<file path="config.mk">
export PLATFORM = asap7
export DESIGN_NAME = uart_tx
export DESIGN_NICKNAME = d
export VERILOG_FILES = /design/src/rtl/uart_tx.sv
export SDC_FILE = /design/constraint.sdc
export NUM_CORES = 1
export LEC_CHECK = 0
export ABC_AREA = 1
export BUFFER_PORTS_ARGS = -buffer_cell BUFx3_ASAP7_75t_R
export CELL_PAD_IN_SITES_DETAIL_PLACEMENT = 1
export CELL_PAD_IN_SITES_GLOBAL_PLACEMENT = 1
export CORE_MARGIN = 1.2
export CORE_UTILIZATION = 44
export CORNER = WC
export DETAILED_ROUTE_END_ITERATION = 6
export GPL_ROUTABILITY_DRIVEN = 0
export GPL_TIMING_DRIVEN = 0
export PLACE_DENSITY_LB_ADDON = 0.12
export SYNTH_ARGS = -nofsm -noshare
export SYNTH_HDL_FRONTEND = slang
export SYNTH_SLANG_ARGS = --single-unit
</file>
<file path="constraint.sdc">
# times in ps, capacitances in fF
create_clock -name clk -period 370 [get_ports clk]
set_input_delay 37 -clock clk [delete_from_list [all_inputs] [get_ports clk]]
set_output_delay 37 -clock clk [all_outputs]
set_load 2 [all_outputs]
</file>
<file path="src/rtl/uart_tx.sv">
// rtl/uart_tx.sv - FIFO-draining UART transmitter; optional even parity via UART_TX_PARITY_EN
module uart_tx #(
    parameter int SYS_CLK_FREQ = 50_000_000,
    parameter int BAUD_RATE    = 19200,
    parameter int DATA_BITS    = 8,
    parameter int STOP_BITS    = 1
) (
    input  logic                 clk,
    input  logic                 reset_n,
    input  logic                 fifo_empty,
    input  logic [DATA_BITS-1:0] fifo_data,
    output logic                 fifo_pop,
    output logic                 tx,
    output logic                 busy
);
    localparam int CLKS_PER_BIT = SYS_CLK_FREQ / BAUD_RATE;
    localparam int CNT_W  = (CLKS_PER_BIT > 1) ? $clog2(CLKS_PER_BIT) : 1;
    localparam int BIT_W  = (DATA_BITS > 1) ? $clog2(DATA_BITS) : 1;
    localparam int STOP_W = (STOP_BITS > 1) ? $clog2(STOP_BITS) : 1;
    localparam logic [CNT_W-1:0]  CNT_LAST  = CNT_W'(CLKS_PER_BIT - 1);
    localparam logic [BIT_W-1:0]  BIT_LAST  = BIT_W'(DATA_BITS - 1);
    localparam logic [STOP_W-1:0] STOP_LAST = STOP_W'(STOP_BITS - 1);

    typedef enum logic [2:0] {
        IDLE,
        START,
        DATA,
`ifdef UART_TX_PARITY_EN
        PARITY,
`endif
        STOP
    } state_t;

    state_t                state_q, state_n;
    logic [CNT_W-1:0]      cnt_q, cnt_n;
    logic [BIT_W-1:0]      bit_q, bit_n;
    logic [STOP_W-1:0]     stop_q, stop_n;
    logic [DATA_BITS-1:0]  shift_q, shift_n;
    logic                  tx_n;
    logic                  busy_n;
    logic                  cnt_done;
`ifdef UART_TX_PARITY_EN
    logic                  par_q, par_n;
`endif

    assign cnt_done = (cnt_q == CNT_LAST);

    // Pop is gated by reset so the FIFO never loses a word while the block is held in reset.
    assign fifo_pop = reset_n && (state_q == IDLE) && !fifo_empty;

    // Next-state, bit timing and line value; the line value is computed one edge early so tx is registered.
    always_comb begin
        state_n = state_q;
        cnt_n   = cnt_q;
        bit_n   = bit_q;
        stop_n  = stop_q;
        shift_n = shift_q;
        tx_n    = tx;
`ifdef UART_TX_PARITY_EN
        par_n   = par_q;
`endif
        case (state_q)
            IDLE: begin
                if (!fifo_empty) begin
                    shift_n = fifo_data;
                    tx_n    = 1'b0;
                    cnt_n   = '0;
                    state_n = START;
`ifdef UART_TX_PARITY_EN
                    par_n   = ^fifo_data;
`endif
                end
            end
            START: begin
                if (cnt_done) begin
                    cnt_n   = '0;
                    bit_n   = '0;
                    tx_n    = shift_q[0];
                    state_n = DATA;
                end else begin
                    cnt_n = cnt_q + 1'b1;
                end
            end
            DATA: begin
                if (cnt_done) begin
                    cnt_n = '0;
                    if (bit_q == BIT_LAST) begin
`ifdef UART_TX_PARITY_EN
                        tx_n    = par_q;
                        state_n = PARITY;
`else
                        tx_n    = 1'b1;
                        stop_n  = '0;
                        state_n = STOP;
`endif
                    end else begin
                        bit_n   = bit_q + 1'b1;
                        shift_n = shift_q >> 1;
                        tx_n    = shift_n[0];
                    end
                end else begin
                    cnt_n = cnt_q + 1'b1;
                end
            end
`ifdef UART_TX_PARITY_EN
            PARITY: begin
                if (cnt_done) begin
                    cnt_n   = '0;
                    tx_n    = 1'b1;
                    stop_n  = '0;
                    state_n = STOP;
                end else begin
                    cnt_n = cnt_q + 1'b1;
                end
            end
`endif
            STOP: begin
                if (cnt_done) begin
                    cnt_n = '0;
                    if (stop_q == STOP_LAST) begin
                        state_n = IDLE;
                    end else begin
                        stop_n = stop_q + 1'b1;
                    end
                end else begin
                    cnt_n = cnt_q + 1'b1;
                end
            end
            default: begin
                state_n = IDLE;
                tx_n    = 1'b1;
            end
        endcase
        busy_n = (state_n != IDLE);
    end

    // State, counters, shift register and registered outputs; reset abandons any frame in flight.
    always_ff @(posedge clk or negedge reset_n) begin
        if (!reset_n) begin
            state_q <= IDLE;
            cnt_q   <= '0;
            bit_q   <= '0;
            stop_q  <= '0;
            shift_q <= '0;
            tx      <= 1'b1;
            busy    <= 1'b0;
`ifdef UART_TX_PARITY_EN
            par_q   <= 1'b0;
`endif
        end else begin
            state_q <= state_n;
            cnt_q   <= cnt_n;
            bit_q   <= bit_n;
            stop_q  <= stop_n;
            shift_q <= shift_n;
            tx      <= tx_n;
            busy    <= busy_n;
`ifdef UART_TX_PARITY_EN
            par_q   <= par_n;
`endif
        end
    end

endmodule

</file>
== Word level (Yosys, flattened, before mapping) ==
Cells that the tools add are included.
Operators by class
  add/sub/neg operators: 3
  equal/unequal tests: 11
  muxes and demuxes: 28
  bitwise logic cells: 1
  reductions and logical operators: 15
Operator list (number)
  $mux W3: 9
  $mux W12: 2
  $mux W8: 3
  $pmux W12 S2: 1
  $pmux W8 S2: 1
  $reduce_and A4 Y1: 4
  $add A12 B1 Y12 const B: 1
  $eq A12 B12 Y1 const B: 1
  $ne A2 B2 Y1 const B: 6
  $pmux W3 S4: 1
  $mux W1: 8
  $reduce_bool A2 Y1: 4
  $eq A3 B2 Y1 const B: 2
  $pmux W3 S2: 1
  $pmux W1 S4: 1
  $add A3 B1 Y3 const B: 1
  $eq A3 B1 Y1 const B: 1
  $eq A3 B3 Y1 const B: 1
  $logic_not A3 Y1: 1
  $reduce_bool A3 Y1: 1
  $reduce_or A3 Y1: 1
  $logic_and A1 B1 Y1: 2
  $pmux W1 S2: 1
  $reduce_and A2 Y1: 1
  3 further kinds: 3
Storage, ports and cells
  bits in registers: 29
  input port bits: 11
  output and inout port bits: 3
  logic and storage cells: 65

== Longest topological paths before layout ==
  depth after elaboration: 5
  gate-level depth with buffers: 9
  mapped depth without buffers: 8

== Worst setup path after synthesis ==
No wires, ideal clock.
  path kind: reg2reg
  start point: register cnt_q[0]
  end point: register shift_q[1]
  setup time: 36.7 ps
  arrival time: 348.0 ps
  data required time: 333.3 ps
  slack: -14.7 ps
  cell stages (with the launch flop): 9
  buffers on the path: 0
  clock period less this slack: 384.7 ps
  cell sequence: DFFASRHQNx1 -> NOR2x2 -> INVx3 -> NOR2x2 -> NAND3x2 -> NAND2x2 -> INVx6 -> OAI21x1 -> NAND2x2
Between the ends
  longest elaborated chain between the ends: 3
Ends and longest elaborated chain
  start, declared: RTL line 35  | logic [CNT_W-1:0] cnt_q, cnt_n;
  start signal, assigned: RTL line 152  | cnt_q <= cnt_n;
  $eq A12 B12 Y1: RTL line 46  | assign cnt_done = (cnt_q == CNT_LAST);
  $ne A2 B2 Y1 (no source line)
  $reduce_and A4 Y1 (no source line)
  end signal, assigned: RTL line 155  | shift_q <= shift_n;
  end, declared: RTL line 38  | logic [DATA_BITS-1:0] shift_q, shift_n;
No other way between the ends.
A chain may end at the register's enable or synchronous reset.

== Worst setup path after layout ==
  start point: register state_q[0]
  end point: register shift_q[7]
Between the ends
  longest elaborated chain between the ends: 3
  elaborated cells on any way between the ends: 8
  classes of those cells: eq/ne (4); mux (1); reduce/logical (3)
Ends and longest elaborated chain
  start, declared: RTL line 34  | state_t state_q, state_n;
  start signal, assigned: RTL line 151  | state_q <= state_n;
  $eq A3 B2 Y1 / $logic_not A3 Y1 (equally long branches): RTL line 62  | case (state_q)
  $ne A2 B2 Y1 (no source line) / $reduce_bool A2 Y1 (equally long branches)
  $reduce_and A4 Y1 (no source line)
Several ways; a longest one is shown, not always the timed one.

==> flow_summary_export.csv <==
group,metric,value,unit
outcome,status,"finished, violations left",
outcome,violations,"setup timing",
worst_setup_path,worstRegToRegCells,10,
timing,rsz0062_at_grt,"yes",
hold_path,min_path_type,"in -> async",
worst_setup_path,slowest_stage,"DFFASRHQNx1",
synth,syn_avg_cell_area,0.137,um2
synth,ys_seq_area_share,35.6,%
worst_setup_path,start_kind,"flop",
floorplanning,die-height,10.5,um
drt,via_per_inst,5.74,
finish,nNetsFinal,307,
worst_setup_path,r2r_setup_slack,-13,ps
synth,synth_fa_ha_area_share,0,%
floorplanning,rows,29,
drt,drc_errors,0,
placed_design,dp_slack,-44.3,ps
run,maxCapViolations,0,
floorplanning,core-area,62.6,um2
timing,skew,8.22,ps
worst_setup_path,worstSetupPathType,"reg -> reg",
power_and_ir_drop,ir_drop,0.00127,V
timing,fmax,2.61,GHz
placed_design,place_area,32.7,um2
grt,overflow,0,
worst_setup_path,cpPeakStageDelay,109,ps
grt,grt_max_degree,28,
synth,synth_compound_area_share,17.1,%
clock_tree,cts_buffers,3,
power_and_ir_drop,p_leak,512,nW
synth,synth_area,28.8,um2
worst_setup_path,r2r-end,"shift_q[7]",
worst_setup_path,critPathRequiredTime,421,ps
floorplanning,die-area,110,um2
clock_tree,path_clk_slew,75,ps
worst_setup_path,arrival,434,ps
clock_tree,root_buffer,"BUFx2",
drt,firstDrtPassIters,3,
floorplanning,ios,14,
finish,final_cell_mix,"31 x BUFx2, 27 x DFFASRHQNx1, 27 x TIEHIx1, 23 x NAND2x1, 21 x BUFx3",
worst_setup_path,path_cells,"BUFx6f, AND2x4, INVx4, NOR2x2, BUFx6f, INVx4, AND2x6, INVx8, AND2x4, OAI21x1",
timing,final.setup.worst_slack,-13.4,ps
finish,diodes,0,
drt,vias,2027,
worst_setup_path,rr_startpoint,"state_q[0]",
timing,slew_headroom,39.6,%
worst_setup_path,crit_path_end_kind,"flop",
grt,grt_pass1_vias,1960,
drt,routed_wirelength,561,um
synth,synthXorXnorAreaFrac,3.90,%
drt,first_iter_violations,47,
synth,yosys_warnings,1,
placed_design,dpl.cell_count,307,
power_and_ir_drop,power,86.6,uW
finish,post-route-util,59.9,%
grt,grt_pass1_wl,908,um
drt,wl_per_cell,1.59,um
floorplanning,fp.dieW,10.5,um
finish,drive_gt1_share,40.7,%
finish,final_cells,353,
timing,fin_hold_ws,5.02,ps
timing,fin_tns_setup,-95.0,ps
clock_tree,clk_path_buf_depth,2,
timing,drv_slew,0,
synth,syn_inst,210,
finish,area_growth,30.3,%
worst_setup_path,path_max_fanout,8,
clock_tree,tritoncts,"done",
worst_setup_path,path_buf_inv,5,
timing,hold_viol,0,
floorplanning,start_util,46.0,%
synth,yosys.area_share.simple,34.3,%
synth,ys_types,29,
timing,min_period,383,ps
finish,fillerInstances,496,
clock_tree,clock_latency,78,ps
drt,detail-route-antenna-nets,0,
timing,setup_viol_count_final,9,
worst_setup_path,path_delay_family,"simple AND/OR/NAND/NOR gates",
timing,fin_crit_sh,104,%
synth,yosys_register_bits,27,
power_and_ir_drop,power_density,2310,nW/um2
placed_design,hpwl,383,um
synth,synth_comb_area_leader,"simple AND/OR/NAND/NOR gates",
grt,grt_util_all_layers,6.33,%
clock_tree,numClockSinks,27,
clock_tree,htree_num_levels,1,
finish,mostFrequentLayoutCell,"BUFx2",
finish,finish.instance_area,37.5,um2
placed_design,io_buffers,13,
timing,max_slew.worst_pin.slew,193,ps
==> where the power goes <==
| group | total [mW] | switching, mW | internal (mW) |
|---|---|---|---|
| logic | 0.00688 | 0.00396 | 0.00247 |
| clock network | 0.0370 | 0.0214 | 0.0156 |
| registers | 0.0428 | 0 | 0.0427 |
| total | 0.0866 | 0.0254 | 0.0608 |
==> what timing repair did <==
item | CTS | global route
endpoints found under the setup margin | 22 | 20
resized for setup | 16 | 15
setup buffers | 33 | 7
pin swaps | 16 | 19
endpoints found under the hold margin | 28 | 0
hold buffers | 3 | 0
cloned | 1 | 0
==> flip-flops by register name, indices dropped and copies added (netlist names) <==
register and cells:
cnt_q 12, shift_q 8, bit_q 3, state_q 2
busy 1, tx 1
==> cell usage after synthesis <==
master	instances	area (um2)
AND2x2	5	0.437
AND2x4	2	0.292
AND2x6	1	0.175
AND3x1	12	1.05
AO21x1	9	0.787
AO22x1	4	0.525
AO32x1	1	0.117
AOI21x1	5	0.583
BUFx2	2	0.146
BUFx6f	2	0.292
DFFASRHQNx1	27	10.2
INVx1	27	1.18
INVx2	1	0.0583
INVx3	5	0.365
INVx4	3	0.262
INVx6	1	0.117
INVx8	1	0.146
NAND2x1	23	2.01
NAND2x2	10	1.46
NAND3x1	11	1.76
NAND3x2	1	0.292
NOR2x1	14	1.22
NOR2x2	5	0.729
OA21x2	4	0.408
OAI21x1	19	2.22
OAI22x1	2	0.292
OR3x1	5	0.437
TIEHIx1	1	0.0437
XOR2x2	7	1.12
==> worst max path at each step <==
| stage | startpoint | endpoint | slack, ps | cells after the start |
|---|---|---|---|---|
| 2_1_floorplan | state_q[1] | shift_q[7] | -9 | 8 |
| 3_3_place_gp | cnt_q[5] | shift_q[6] | -46 | 8 |
| 3_5_place_dp | state_q[1] | shift_q[7] | -44 | 8 |
| 4_1_cts | state_q[0] | fifo_pop | -21 | 6 |
| 5_1_grt | state_q[0] | fifo_pop | -28 | 6 |
| 6_report | state_q[0] | shift_q[7] | -13 | 10 |
==> area by class of cell <==
class / instances / area (um2) / share of cell area, %
Multi-Input combinational cell: 141 / 16.4 / 43.7
Sequential cell: 27 / 10.2 / 27.3
Timing Repair Buffer: 54 / 4.77 / 12.7
Inverter: 38 / 2.32 / 6.18
Tap cell: 58 / 1.69 / 4.51
Tie cell: 27 / 1.18 / 3.15
Buffer: 4 / 0.481 / 1.28
Clock buffer: 4 / 0.423 / 1.13
==> routing by layer <==
metal	vias up	global-route usage (%)	routed length (um)
M2	1133	14.6	224
M5	0	1.44	15
M7	-	0	0
M6	0	0	0
M3	70	13.2	287
M1	809	-	-
M4	15	1.32	34
==> cell families after synthesis <==
| kind of cell | Yosys count |
|---|---|
| and+or+nand+nor | 89 |
| AOI/OAI and AO/OA | 44 |
| buffers and inverters | 42 |
| DFF | 27 |
| xor gates and xnor gates | 7 |
| other | 1 |
Note: power is estimated with default switching activity, not from simulation.
